<file path="src/rtl/dmem_req_ctrl.sv">
// rtl/dmem_req_ctrl.sv - data memory request controller between EX/MEM and the data memory
//
// Accepts one load/store from EX/MEM at a time, drives a single-cycle strobe to the
// data memory, waits for completion (memDone), error (memErr) or a WAIT-state timeout,
// then reports a one-cycle response. Counts cache hits and misses with saturation.
//
// Ports:
//   clk, rst                 clock (rising edge), asynchronous active-low reset
//   exValid/exMemRead/
//   exMemWrite/exAddr/
//   exWriteData              request from EX/MEM
//   memDataOut/memDone/
//   memStall/memCacheHit/
//   memErr                   status and read data from data memory
//   memAddr/memDataIn/
//   memRd/memWr              request to data memory
//   stallPipe                freeze upstream pipeline while an access is in flight
//   readData/respValid/
//   errOut                   response to MEM/WB
//   hitCount/missCount       saturating statistics counters
module dmem_req_ctrl #(
  parameter int TIMEOUT = 31
) (
  input  logic        clk,
  input  logic        rst,
  input  logic        exValid,
  input  logic        exMemRead,
  input  logic        exMemWrite,
  input  logic [15:0] exAddr,
  input  logic [15:0] exWriteData,
  input  logic [15:0] memDataOut,
  input  logic        memDone,
  input  logic        memStall,
  input  logic        memCacheHit,
  input  logic        memErr,
  output logic [15:0] memAddr,
  output logic [15:0] memDataIn,
  output logic        memRd,
  output logic        memWr,
  output logic        stallPipe,
  output logic [15:0] readData,
  output logic        respValid,
  output logic        errOut,
  output logic [15:0] hitCount,
  output logic [15:0] missCount
);

  localparam int CW = (TIMEOUT > 1) ? $clog2(TIMEOUT) : 1;

  typedef enum logic [1:0] {
    S_IDLE = 2'd0,
    S_REQ  = 2'd1,
    S_WAIT = 2'd2,
    S_RESP = 2'd3
  } state_e;

  state_e        state_q, state_d;
  logic [15:0]   addr_q, addr_d;
  logic [15:0]   wdata_q, wdata_d;
  logic          is_wr_q, is_wr_d;
  logic          err_q, err_d;
  logic [15:0]   rdata_q, rdata_d;
  logic [15:0]   hit_count_q, hit_count_d;
  logic [15:0]   miss_count_q, miss_count_d;
  logic [CW-1:0] wcnt_q, wcnt_d;

  logic accept;
  logic in_access;
  logic timeout;

  // Busy indication from memory carries no decision weight here.
  logic unused_mem_stall;
  assign unused_mem_stall = memStall;

  assign accept    = ((state_q == S_IDLE) || (state_q == S_RESP)) &&
                     exValid && (exMemRead || exMemWrite);
  assign in_access = (state_q == S_REQ) || (state_q == S_WAIT);
  // Counter starts at 0 on the first WAIT cycle, so TIMEOUT-1 marks the last allowed one.
  assign timeout   = (state_q == S_WAIT) && (wcnt_q == CW'(TIMEOUT - 1));

  // State and datapath registers
  always_ff @(posedge clk or negedge rst) begin
    if (!rst) begin
      state_q      <= S_IDLE;
      addr_q       <= '0;
      wdata_q      <= '0;
      is_wr_q      <= 1'b0;
      err_q        <= 1'b0;
      rdata_q      <= '0;
      hit_count_q  <= '0;
      miss_count_q <= '0;
      wcnt_q       <= '0;
    end else begin
      state_q      <= state_d;
      addr_q       <= addr_d;
      wdata_q      <= wdata_d;
      is_wr_q      <= is_wr_d;
      err_q        <= err_d;
      rdata_q      <= rdata_d;
      hit_count_q  <= hit_count_d;
      miss_count_q <= miss_count_d;
      wcnt_q       <= wcnt_d;
    end
  end

  // Next-state logic
  always_comb begin
    state_d = state_q;
    case (state_q)
      S_IDLE, S_RESP: begin
        if (accept) state_d = exAddr[0] ? S_RESP : S_REQ;
        else        state_d = S_IDLE;
      end
      S_REQ: begin
        if (memErr || memDone) state_d = S_RESP;
        else                   state_d = S_WAIT;
      end
      S_WAIT: begin
        if (memErr || memDone || timeout) state_d = S_RESP;
      end
      default: state_d = S_IDLE;
    endcase
  end

  // Datapath next-values
  always_comb begin
    addr_d       = addr_q;
    wdata_d      = wdata_q;
    is_wr_d      = is_wr_q;
    err_d        = err_q;
    rdata_d      = rdata_q;
    hit_count_d  = hit_count_q;
    miss_count_d = miss_count_q;
    wcnt_d       = wcnt_q;

    if (accept) begin
      addr_d  = exAddr;
      wdata_d = exWriteData;
      is_wr_d = exMemWrite;      // read+write together counts as a write
      err_d   = exAddr[0];
      if (exAddr[0]) rdata_d = '0;
    end

    if (state_q == S_REQ) wcnt_d = '0;
    else if (state_q == S_WAIT) wcnt_d = wcnt_q + CW'(1);

    if (in_access) begin
      if (memErr) begin
        err_d = 1'b1;
      end else if (memDone) begin
        err_d = 1'b0;
        if (!is_wr_q) rdata_d = memDataOut;
        // Only a completion in the REQ cycle can be a hit; anything that waited is a miss.
        if ((state_q == S_REQ) && memCacheHit) begin
          if (hit_count_q != 16'hFFFF) hit_count_d = hit_count_q + 16'd1;
        end else begin
          if (miss_count_q != 16'hFFFF) miss_count_d = miss_count_q + 16'd1;
        end
      end else if (timeout) begin
        err_d = 1'b1;
      end
    end
  end

  // Outputs
  always_comb begin
    memRd     = (state_q == S_REQ) && !is_wr_q;
    memWr     = (state_q == S_REQ) && is_wr_q;
    stallPipe = in_access;
    respValid = (state_q == S_RESP);
    errOut    = (state_q == S_RESP) && err_q;
    memAddr   = addr_q;
    memDataIn = wdata_q;
    readData  = rdata_q;
    hitCount  = hit_count_q;
    missCount = miss_count_q;
  end

endmodule

</file>
<file path="config.mk">
export PLATFORM = ihp-sg13g2
export DESIGN_NAME = dmem_req_ctrl
export DESIGN_NICKNAME = d
export VERILOG_FILES = /design/src/rtl/dmem_req_ctrl.sv
export SDC_FILE = /design/constraint.sdc
export NUM_CORES = 1
export LEC_CHECK = 0
export BUFFER_PORTS_ARGS = -buffer_cell sg13g2_buf_1
export CORE_MARGIN = 30
export CORE_UTILIZATION = 55
export CTS_BUF_LIST = sg13g2_buf_8 sg13g2_buf_16
export CTS_CLUSTER_DIAMETER = 50
export CTS_CLUSTER_SIZE = 5
export DETAILED_ROUTE_END_ITERATION = 12
export GPL_TIMING_DRIVEN = 0
export MAX_ROUTING_LAYER = Metal4
export PLACE_DENSITY_LB_ADDON = 0.3
export SLEW_MARGIN = 25
export SYNTH_ARGS = -nofsm -noshare
export SYNTH_HDL_FRONTEND = slang
export SYNTH_SLANG_ARGS = --single-unit
export TNS_END_PERCENT = 30
</file>
<file path="constraint.sdc">
create_clock -name clk -period 3 [get_ports clk]
set_clock_uncertainty 0.15 [all_clocks]
set_input_delay 0.6 -clock clk [delete_from_list [all_inputs] [get_ports clk]]
set_output_delay 0.6 -clock clk [all_outputs]
set_load 0.02 [all_outputs]
</file>
# After elaboration in Yosys (flattened, before gate mapping)
# Cells that the tools add are included.
# Widths: inputs -> output; s select.
# word_totals
regBits	89
# classes
add_sub_neg	3
eq_ne	7
bitwise	2
n_reduce_logical	18
muxes	18
# ops
cell	count
$mux 16	6
$add 16x1->16 const B	2
$ne 16x16->1 const B	2
$mux 5	2
$reduce_and 5->1	2
$logic_and 1x1->1	7
$mux 1	6
$mux 2	3
$pmux 2 s3	1
$add 5x1->5 const B	1
$eq 5x5->1 const B	1
$logic_or 1x1->1	5
$eq 2x2->1 const B	2
$eq 2x1->1 const B	1
$logic_not 2->1	1
$ne 2x1->1 const B	1
$not 1->1	2
$reduce_bool 2->1	1
$reduce_or 2->1	1
$logic_not 1->1	1

# Logic depth before layout (Yosys ltp)
# Gate-level depths: netlist (run 1).
# logic_depth
ltp_word	9
mapped_depth	7

# Worst setup path before layout (run 1)
# OpenSTA, ideal clock, no wires.
# synth_path
path_type	input-to-reg
start	input port memErr
end	register hit_count_q[14] (netlist: hitCount[14])
n_path_buf	1
arrival_ns	1.490
setup_time_ns	0.122
stages	6
slack_ns	1.238
path_cell_list	nand2b_1 -> buf_2 -> or4_1 -> or2_1 -> nor3_1 -> mux2_1
# synth_between
elab_chain_cells	2
# synth_lines
element	line	source
start: declaration	35	input logic memErr,
$not 1->1 (no line)	--	
$reduce_and 5->1 (no line)	--	
end signal: assignment	100	hit_count_q <= hit_count_d;
end: declaration	63	logic [15:0] hit_count_q, hit_count_d;
# No other way between the ends.
# A chain may end at the register's enable or synchronous reset.

# Worst setup path in the final report (run 1)
# layout_path
start	register state_q[0]
end	output port errOut
# layout_between
elab_chain_cells	2
# layout_lines
element	line	source
start: declaration	57	state_e state_q, state_d;
start signal: assignment	94	state_q <= state_d;
$eq 2x2->1	171	errOut = (state_q == S_RESP) && err_q;
$logic_and 1x1->1	171	
end: declaration	43	output logic errOut,
# No other way between the ends.

==> reports/summary.json, run 1 <==
{
  "clockBufferDepth": 2,
  "max_stage_delay_ns": 0.21,
  "count_of_cells_along_the_worst_register_to_register_path": 7,
  "cts_buffers": 17,
  "dp.cells": 503,
  "number_of_warnings_reported_in_the_yosys_synthesis_log": 1,
  "regToRegEndpoint": "hitCount[12]$_DFFE_PN0P_",
  "tritoncts_num_sinks": 89,
  "crit_fanout": 8,
  "fanout_violations": 1,
  "ir_drop_mv": 9.57,
  "synth_comb_area_leader": "simple AND/OR/NAND/NOR gates",
  "dr.first_iter.drc_count": 171,
  "maxCapViolations": 0,
  "n_taps": 0,
  "critical-path-slowest-cell": "sg13g2_dfrbpq_1",
  "final-max-slew-violation-count": 0,
  "stdcell_count": 527,
  "die_w_um": 173,
  "crit_top_cell": "sg13g2_buf_1",
  "detail_route.drc_violations": 0,
  "post_drt_via_cell_ratio": 5.97,
  "worst_slew_margin_rel": 0.881,
  "cts.htree.levels": 4,
  "metal3RoutedLength_um": 6400,
  "sequential_element_share_of_the_synthesized_area": 0.620,
  "final_layout_size_suffix_gt1_frac": 0.0512,
  "period_minus_slack_ns": 2.13,
  "area_delta_synth_final_pct": 28.2,
  "worstReg2RegStart": "state_q[0]$_DFFE_PN0P_",
  "status": "complete, but fails checks",
  "endpoint_kind": "output pin",
  "worst-r2r-setup-slack_ns": 1.29,
  "drt-metal2-wl_um": 9360,
  "violated_checks": "max-fanout violations",
  "mappedNetlistNets": 395,
  "avgRoutedWirePerCell_um": 30.6,
  "antenna_found_initial": 0,
  "mappedNetlistArea_mm2": 0.00704,
  "worstPathCellList": "buf_8, buf_1, buf_1, buf_1, and2_1, and2_1, buf_1",
  "insertedDiodeCount": 0,
  "fmax_mhz": 470,
  "synthXorXnorAreaFrac": 0.0392,
  "fin_crit_sh": 0.710,
  "gp_routability_congestion": 0.702,
  "synth-compound-area-share": 0.0687,
  "detail_route.first_pass.iterations": 4,
  "worstHoldStart": "missCount[3]$_DFFE_PN0P_",
  "postCtsSetupBuffers": 0,
  "num_io_pins": 142,
  "setup.worst_path.class": "reg2out",
  "grt_first_pass_wirelength_um": 24300,
  "total_leakage_power_uw": 0.276,
  "largest_net_degree_at_the_start_of_global_routing": 17,
  "metal4RoutedLength_um": 358,
  "cp_data_arrival_time_ns": 1.38,
  "core-area_mm2": 0.0124,
  "tritoncts": "done",
  "cts_hold_buffers": 0,
  "dp_hpwl_um": 13000,
  "worst_skew_pair.late_latency_ns": 0.29,
  "min_to": "missCount[3]$_DFFE_PN0P_",
  "synth_cell_types": 34,
  "syn-mean-instance-area_um2": 20.8,
  "hold_violations": 0,
  "globalRoute.totalOverflow": 0,
  "cts_resized": 0,
  "drt_total_wl_um": 16100,
  "dr_total_vias": 3146,
  "totalPowerFinal_uw": 4500,
  "dieArea_mm2": 0.0300,
  "synth_simple_gate_area_frac": 0.144,
  "core.rowCount": 29,
  "finalSetupViolCount": 0,
  "initial_core_util": 0.569,
  "holdWs_ns": 0.136,
  "antenna_violating_nets_post_route": 0,
  "gate_count_post_synth": 338,
  "power.density_cell_area_mw_per_mm2": 499,
  "gr-usage-all-layers": 0.101,
  "ctsRootBufferMaster": "sg13g2_buf_8",
  "timing.critical_path.required_ns": 2.25,
  "min_delay_path_depth": 1,
  "via_count_of_the_first_global_routing_pass": 3254,
  "final_net_count": 579,
  "crit_path_start_kind": "register",
  "holdCritPathClass": "reg2reg",
  "postSynthRegisterBits": 89,
  "place.port_buffers": 140,
  "muxShareOfSynthArea": 0.0928,
  "die-height_um": 173,
  "rsz0062_at_grt": "no",
  "path_clk_slew_ns": 0.03,
  "max_slew.worst_pin.slew_ns": 0.299
}
==> synth_stat cells, drive strengths merged <==
master,instances,area (um^2)
a21o,4,50.8
or2,3,27.2
nor2b,5,49.0
inv,29,158
xor2,4,58.1
nand3,18,163
a22oi,18,195
nor2,17,131
o21ai,14,127
mux2,36,653
nand4,8,87.1
or4,1,14.5
nand2b,6,59.9
xnor2,15,218
or3,4,50.8
a21oi,10,96.2
buf,10,92.5
and4,1,14.5
and2,10,90.7
nand2,18,131
nor4,5,65.3
a221oi,1,14.5
nor3,8,79.8
dfrbpq,89,4360
and3,2,25.4
nand3b,2,25.4
==> layout make-up <==
type                            instances  area (um^2)
Multi-Input combinational cell        210         2430
Timing Repair Buffer                  165         1200
Buffer                                 10         92.5
Inverter                               29          158
Sequential cell                        89         4360
Fill cell                             528         3340
Clock inverter                          7         38.1
Clock buffer                           17          749
==> critical path: cells and delay by family (launching register included) <==
kind                   cells  cell delay (ns)
buffers and inverters      5             0.66
and+or+nand+nor            2             0.22
DFF                        1             0.21
==> state kept, by name, indices dropped and copies added (netlist names) <==
signal     cells
err_q          1
hitCount      16
is_wr_q        1
memAddr       16
memDataIn     16
missCount     16
readData      16
state_q        2
wcnt_q         5
==> through the flow <==
stage | cell area [um^2] | util | worst slack [ns] | TNS, ns
final | 9020 | 0.730 | 0.870 | 0
after detailed placement | 8240 | 0.666 | 0.999 | 0
after global placement | 8050 | 0.651 | -0.0362 | -1.37
after floorplan | 7040 | - | 1.24 | 0
after CTS | 9020 | 0.730 | 0.841 | 0
after global routing | 9020 | 0.730 | 0.786 | 0
==> cells in the final DEF (no fill, tap or decap), types with 5 or more instances in the layout <==
| master | netlist | final |
|---|---|---|
| sg13g2_nor2_1 | 15 | 15 |
| sg13g2_nor3_1 | 7 | 7 |
| sg13g2_mux2_1 | 36 | 36 |
| sg13g2_buf_1 | 7 | 172 |
| sg13g2_nand3_1 | 18 | 18 |
| sg13g2_nand2_1 | 18 | 18 |
| sg13g2_nand2b_1 | 5 | 5 |
| sg13g2_a22oi_1 | 18 | 18 |
| sg13g2_nand4_1 | 8 | 8 |
| sg13g2_a21oi_1 | 9 | 9 |
| sg13g2_o21ai_1 | 14 | 14 |
| sg13g2_inv_1 | 29 | 36 |
| sg13g2_and2_1 | 10 | 10 |
| sg13g2_xnor2_1 | 15 | 15 |
| sg13g2_dfrbpq_1 | 89 | 89 |
| sg13g2_buf_16 | 0 | 16 |
==> kinds of logic after synthesis <==
family | Yosys count
simple gates | 108
flops | 89
compound gates | 47
buf+inv | 39
mux | 36
xor+xnor | 19
==> per-layer routing <==
| metal | GRT usage | vias to the layer above | part of all wire |
|---|---|---|---|
| Metal5 | - | - | 0 |
| Metal3 | 0.103 | 63 | 0.40 |
| Metal2 | 0.198 | 1464 | 0.58 |
| Metal4 | 0 | 0 | 0.022 |
| Metal1 | - | 1619 | - |
==> how the worst max path moves through the flow <==
| stage | from | endpoint | slack (ns) | cells past startpoint |
|---|---|---|---|---|
| floorplan | memErr | hitCount[14]$_DFFE_PN0P_ | 1.24 | 6 |
| global placement | rst | missCount[11]$_DFFE_PN0P_ | -0.04 | 1 |
| detailed placement | memErr | hitCount[12]$_DFFE_PN0P_ | 1.0 | 7 |
| CTS | state_q[0]$_DFFE_PN0P_ | errOut | 0.84 | 7 |
| global route | state_q[0]$_DFFE_PN0P_ | errOut | 0.79 | 7 |
| finish | state_q[0]$_DFFE_PN0P_ | errOut | 0.87 | 7 |
==> where the power goes <==
part           internal, uW  switching (uW)  total, uW
Combinational           441             630       1070
Sequential             2120             145       2260
Clock                   804             362       1170
Total                  3360            1140       4500
No activity file was read; power rests on OpenSTA's default activity.
==> run 2, diff against run 1 <==
- CORE_UTILIZATION: 55 -> 51
- clock period: 3 -> 2.2 ns (I/O delays scaled with it)
==> run 2 against run 1 <==
Effect of this change:
- final cell count did not move
- the flow still finishes with violations (max-fanout violations)
- cell area is the same
- largest power group unchanged
- non-clock buffer count unchanged
- critical endpoint unchanged
- worst setup slack lost 0.64 ns
- critical path type unchanged
- first-iteration DRC count rose by 0.58%
- die area grew 5.1%
- largest cell class unchanged
==> reports/summary.json, run 2 (synthesis results as in run 1) <==
{
  "timing.critical_path.required_ns": 1.61,
  "drt_total_wl_um": 16100,
  "switching_share": 0.252,
  "crit_fanout": 8,
  "fanout_violations": 1,
  "insertedDiodeCount": 0,
  "fmax_mhz": 507,
  "clockPowerShare": 0.259,
  "ff_latch_area_mm2": 0.00436,
  "dr_total_vias": 3119,
  "holdCritPathClass": "reg2reg",
  "maxCapViolations": 0,
  "power.combinational.fraction": 0.237,
  "grt_first_pass_wirelength_um": 24200,
  "largest_net_degree_at_the_start_of_global_routing": 17,
  "avgRoutedWirePerCell_um": 30.6,
  "final-max-slew-violation-count": 0,
  "ctsRootBufferMaster": "sg13g2_buf_8",
  "max_slew.worst_pin.slew_ns": 0.312,
  "dieArea_mm2": 0.0315,
  "dp_hpwl_um": 13100,
  "cp_data_arrival_time_ns": 1.38,
  "area_delta_synth_final_pct": 28.2,
  "final_net_count": 579,
  "antenna_found_initial": 0,
  "cts_resized": 0,
  "die-height_um": 177,
  "holdWs_ns": 0.147,
  "pwr-share-seq": 0.504,
  "rsz0062_at_grt": "no",
  "postCtsSetupBuffers": 0,
  "core.rowCount": 31,
  "dr.first_iter.drc_count": 172,
  "layout.cells.most_common": "sg13g2_buf_1",
  "gp_routability_congestion": 0.739,
  "total_leakage_power_uw": 0.355,
  "post_drt_via_cell_ratio": 5.92,
  "hold_violations": 0,
  "violated_checks": "max-fanout violations",
  "num_io_pins": 142,
  "finalSetupViolCount": 0,
  "tritoncts": "done",
  "initial_core_util": 0.513,
  "mostFrequentLayoutCells": "sg13g2_buf_1 (172), sg13g2_dfrbpq_1 (89), sg13g2_inv_1 (36), sg13g2_mux2_1 (36)",
  "fin_crit_sh": 0.897,
  "place.port_buffers": 140,
  "die_w_um": 177,
  "switchingPower_uw": 1550,
  "gr-usage-all-layers": 0.0962,
  "multi_input_area_mm2": 0.00243,
  "post-route-util": 0.657,
  "detail_route.drc_violations": 0,
  "globalRoute.totalOverflow": 0,
  "ir_drop_mv": 7.92,
  "cts.htree.levels": 4,
  "antenna_violating_nets_post_route": 0,
  "worst_skew_pair.late_latency_ns": 0.29,
  "period_minus_slack_ns": 1.97,
  "clockBufferDepth": 2,
  "n_taps": 0,
  "status": "complete, but fails checks",
  "worst_slew_margin_rel": 0.876,
  "intPower_uw": 4590,
  "path_clk_slew_ns": 0.03,
  "core-area_mm2": 0.0137,
  "power.density_cell_area_mw_per_mm2": 680,
  "tritoncts_num_sinks": 89,
  "detail_route.first_pass.iterations": 4,
  "endpoint_kind": "output pin",
  "via_count_of_the_first_global_routing_pass": 3286,
  "setup.worst_path.class": "reg2out",
  "num-fill-cells": 658,
  "crit_path_start_kind": "register",
  "cts_buffers": 17,
  "final_layout_size_suffix_gt1_frac": 0.0512,
  "cts_hold_buffers": 0
}
==> run 2: worst paths after layout <==
check / endpoint / slack, ns / start / cells after the start
worst min-delay path: missCount[6]$_DFFE_PN0P_ / 0.15 / missCount[6]$_DFFE_PN0P_ / 1
min in group asynchronous: wcnt_q[3]$_DFFE_PN0P_ / 0.49 / rst / 3
worst min register to register: missCount[6]$_DFFE_PN0P_ / 0.15 / missCount[6]$_DFFE_PN0P_ / 1
worst max-delay path: errOut / 0.23 / state_q[0]$_DFFE_PN0P_ / 7
worst max register to register: hitCount[12]$_DFFE_PN0P_ / 0.52 / state_q[0]$_DFFE_PN0P_ / 7
max in group asynchronous: memAddr[2]$_DFFE_PN0P_ / 0.96 / rst / 5
==> run 2: layout make-up <==
type                            count  share of cell area
Sequential cell                    89               0.483
Buffer                             10              0.0103
Clock buffer                       17              0.0830
Timing Repair Buffer              165               0.133
Inverter                           29              0.0175
Multi-Input combinational cell    210               0.269
Clock inverter                      7             0.00422
==> run 2: metal layers <==
metal | wire [um] | global-route usage
Metal2 | 9640 | 0.195
Metal3 | 6210 | 0.0924
Metal4 | 290 | 0.00228
Metal5 | 0 | -
==> run 2: metrics by stage <==
| stage | cell area (um^2) | worst slack, ns | total power (uW) | setup TNS (ns) | std cells |
|---|---|---|---|---|---|
| final | 9020 | 0.226 | 6130 | 0 | 527 |
| after global routing | 9020 | 0.119 | 6380 | 0 | 527 |
| after CTS | 9020 | 0.197 | 6180 | 0 | 527 |
| after detailed placement | 8240 | 0.326 | 4570 | 0 | 503 |
| after global placement | 8050 | -0.711 | 4500 | -61.69 | 478 |
| after floorplan | 7040 | 0.598 | 4000 | 0 | 338 |
==> run 2: worst max-delay path: stages (launching register included) <==
cell             delay [ns]
sg13g2_dfrbpq_1        0.21
sg13g2_buf_8           0.09
sg13g2_buf_1           0.15
sg13g2_buf_1           0.12
sg13g2_buf_1           0.17
sg13g2_and2_1          0.13
sg13g2_and2_1          0.09
sg13g2_buf_1           0.14
==> run 2: power by group through the flow <==
| stage | Sequential (uW) | Clock [uW] | Combinational [uW] |
|---|---|---|---|
| final | 3090 | 1590 | 1460 |
| after global routing | 3130 | 1670 | 1580 |
| after CTS | 3090 | 1610 | 1480 |
| after detailed placement | 3110 | 0 | 1470 |
| after global placement | 3090 | 0 | 1410 |
| after floorplan | 3320 | 0 | 674 |
==> run 3, diff against run 2 <==
- ABC_AREA: not set -> 1
==> run 3 against run 2 <==
Effect of this change:
- the flow still finishes with violations (max-fanout violations)
- die area fell by 0.41%
- worst setup slack got worse by 0.084 ns
- total power fell by 2.5%
- sequential cell count did not move
- clock-buffer cell count did not move
- first-iteration DRC count rose by 7.6%
- via count fell by 0.99%
- register-to-register slack got worse by 0.38 ns
==> reports/summary.json, run 3 <==
{
  "dr.first_iter.drc_count": 185,
  "fanout_violations": 1,
  "place_worst_setup_slack_ns": 0.0928,
  "mostFrequentLayoutCells": "sg13g2_buf_1 (183), sg13g2_dfrbpq_1 (89), sg13g2_inv_1 (58), sg13g2_nand2_1 (35), sg13g2_o21ai_1 (35)",
  "postCtsSetupBuffers": 0,
  "largest_net_degree_at_the_start_of_global_routing": 17,
  "die-height_um": 177,
  "insertedDiodeCount": 0,
  "critPathCapture": "missCount[11]$_DFFE_PN0P_",
  "postSynthRegisterBits": 89,
  "tritoncts_num_sinks": 89,
  "synth_cell_types": 23,
  "endpoint_kind": "register",
  "worst-r2r-setup-slack_ns": 0.14,
  "ctsRootBufferMaster": "sg13g2_buf_8",
  "area_delta_synth_final_pct": 29.4,
  "cts_hold_buffers": 0,
  "totalPowerFinal_uw": 5980,
  "tritoncts": "done",
  "worstSetupStartpoint": "missCount[0]$_DFFE_PN0P_",
  "initial_core_util": 0.529,
  "cts_buffers": 17,
  "fin_crit_sh": 0.935,
  "cts.htree.levels": 4,
  "clockBufferDepth": 2,
  "holdWs_ns": 0.138,
  "finalSetupViolCount": 0,
  "power.density_cell_area_mw_per_mm2": 660,
  "timing.critical_path.required_ns": 2.19,
  "ys_dominant_reg_cell": "sg13g2_dfrbpq_1",
  "period_minus_slack_ns": 2.06,
  "sequential_element_share_of_the_synthesized_area": 0.623,
  "yosys.area.top_type_share": 0.623,
  "worstHoldStart": "hitCount[1]$_DFFE_PN0P_",
  "gp_routability_congestion": 0.684,
  "antenna_violating_nets_post_route": 0,
  "fmax_mhz": 486,
  "status": "complete, but fails checks",
  "mappedNetlistArea_mm2": 0.00699,
  "syn-mean-instance-area_um2": 19.4,
  "setup.worst_path.class": "reg2reg",
  "layout.cells.most_common": "sg13g2_buf_1",
  "antenna_found_initial": 0,
  "die_w_um": 177,
  "num_io_pins": 142,
  "grt_first_pass_wirelength_um": 24200,
  "dr_total_vias": 3088,
  "dieArea_mm2": 0.0314,
  "cts_resized": 0,
  "post_drt_via_cell_ratio": 5.51,
  "path_clk_slew_ns": 0.03,
  "ys_top_cells_by_area": "sg13g2_dfrbpq_1 (62%), sg13g2_mux2_1 (8.0%), sg13g2_o21ai_1 (4.5%), sg13g2_inv_1 (4.0%), sg13g2_xnor2_1 (3.9%)",
  "via_count_of_the_first_global_routing_pass": 3301,
  "dp_hpwl_um": 13400,
  "gr-usage-all-layers": 0.0974,
  "place.port_buffers": 140,
  "total_leakage_power_uw": 0.323,
  "gate_count_post_synth": 361,
  "worst_skew_pair.late_latency_ns": 0.29,
  "post-route-util": 0.684,
  "globalRoute.totalOverflow": 0,
  "synth_top_area_cell": "sg13g2_dfrbpq_1",
  "avgRoutedWirePerCell_um": 29.2,
  "final_layout_size_suffix_gt1_frac": 0.0464,
  "crit_path_start_kind": "register",
  "final_net_count": 612,
  "post-synth-top-count-cell": "sg13g2_dfrbpq_1",
  "max_slew.worst_pin.slew_ns": 0.250,
  "crit_fanout": 8,
  "detail_route.drc_violations": 0,
  "worstReg2RegStart": "missCount[0]$_DFFE_PN0P_",
  "violated_checks": "max-fanout violations",
  "n_taps": 0,
  "worst_slew_margin_rel": 0.900,
  "drt_total_wl_um": 16300,
  "most_numerous_cell_types_in_the_synthesized_netlist": "sg13g2_dfrbpq_1 (89), sg13g2_inv_1 (51), sg13g2_nand2_1 (35), sg13g2_o21ai_1 (35), sg13g2_mux2_1 (31)",
  "mappedNetlistNets": 418,
  "regToRegEndpoint": "missCount[11]$_DFFE_PN0P_",
  "holdCritPathClass": "reg2reg",
  "count_of_cells_along_the_worst_register_to_register_path": 12,
  "detail_route.first_pass.iterations": 4,
  "fin_ws_ns": 0.142,
  "ir_drop_mv": 5.07,
  "hold_violations": 0,
  "maxCapViolations": 0,
  "core-area_mm2": 0.0132,
  "cp_data_arrival_time_ns": 2.05,
  "final-max-slew-violation-count": 0,
  "core.rowCount": 30,
  "number_of_warnings_reported_in_the_yosys_synthesis_log": 1
}
[run 3: cell count changes after synthesis, moves of 4 or more]
cell,previous run,this run
sg13g2_a22oi_1,18,2
sg13g2_o21ai_1,14,35
sg13g2_mux2_1,36,31
sg13g2_or3_1,4,0
sg13g2_nand4_1,8,3
sg13g2_inv_1,29,51
sg13g2_nand3_1,18,27
sg13g2_nand2_1,18,35
sg13g2_xnor2_1,15,19
sg13g2_and2_1,10,1
sg13g2_nor2_1,15,22
[run 3: how the worst min path moves through the flow]
stage	endpoint	cells after the start	slack [ns]
after global routing	hitCount[7]$_DFFE_PN0P_	1	0.15
after floorplan	wcnt_q[4]$_DFFE_PN0P_	1	0.12
after detailed placement	hitCount[3]$_DFFE_PN0P_	1	0.14
after CTS	hitCount[1]$_DFFE_PN0P_	1	0.14
final	hitCount[1]$_DFFE_PN0P_	1	0.14
after global placement	hitCount[3]$_DFFE_PN0P_	1	0.13
[run 3: layer usage]
metal / part of all wire / routed length [um] / track usage / vias up
Metal2: 0.57 / 9380 / 0.189 / 1396
Metal3: 0.41 / 6730 / 0.101 / 40
Metal1: - / - / - / 1652
Metal5: 0 / 0 / - / -
Metal4: 0.014 / 226 / 0.000711 / 0
[run 3: critical path, stage by stage (launching register included)]
cell and delay (ns):
sg13g2_dfrbpq_1 0.23, sg13g2_nand2_2 0.10, sg13g2_nor3_2 0.15, sg13g2_nand4_1 0.19, sg13g2_nor3_2 0.16, sg13g2_nand3_1 0.18
sg13g2_nor3_2 0.16, sg13g2_nand2_2 0.07, sg13g2_nand2_2 0.09, sg13g2_buf_8 0.10, sg13g2_buf_1 0.16, sg13g2_nand2_1 0.10
sg13g2_o21ai_1 0.07
[run 3: final cells by class]
type                    count  area [um^2]
plain buffers              10          105
clock buffers              17          749
clock inverters             7         38.1
fillers                   617         4170
inverters                  52          285
multi-input cells         210         2240
flip-flops and latches     89         4360
repair buffers            175         1270
[run 3: where the power goes]
group	total (uW)	internal, uW	switching (uW)
Sequential	3050	2870	178
Combinational	1340	518	818
Clock	1590	1100	492
[run 3: cell families (layout without fill, tap and decap cells)]
group | Yosys count | count (layout) | share of synthesized area
AO/OA/AOI/OAI | 49 | 49 | 0.0651
XOR/XNOR | 21 | 21 | 0.0436
buffers and inverters | 62 | 261 | 0.0558
flip-flops | 89 | 89 | 0.623
multiplexers | 31 | 31 | 0.0804
AND/OR/NAND/NOR | 109 | 109 | 0.132
[run 3: through the flow]
step | area [um^2] | std cells | setup TNS, ns
finish | 9050 | 560 | 0
global route | 9050 | 560 | -0.0511
CTS | 8990 | 551 | 0
detailed placement | 8200 | 527 | 0
global placement | 8010 | 501 | -62.65
floorplan | 6990 | 361 | 0
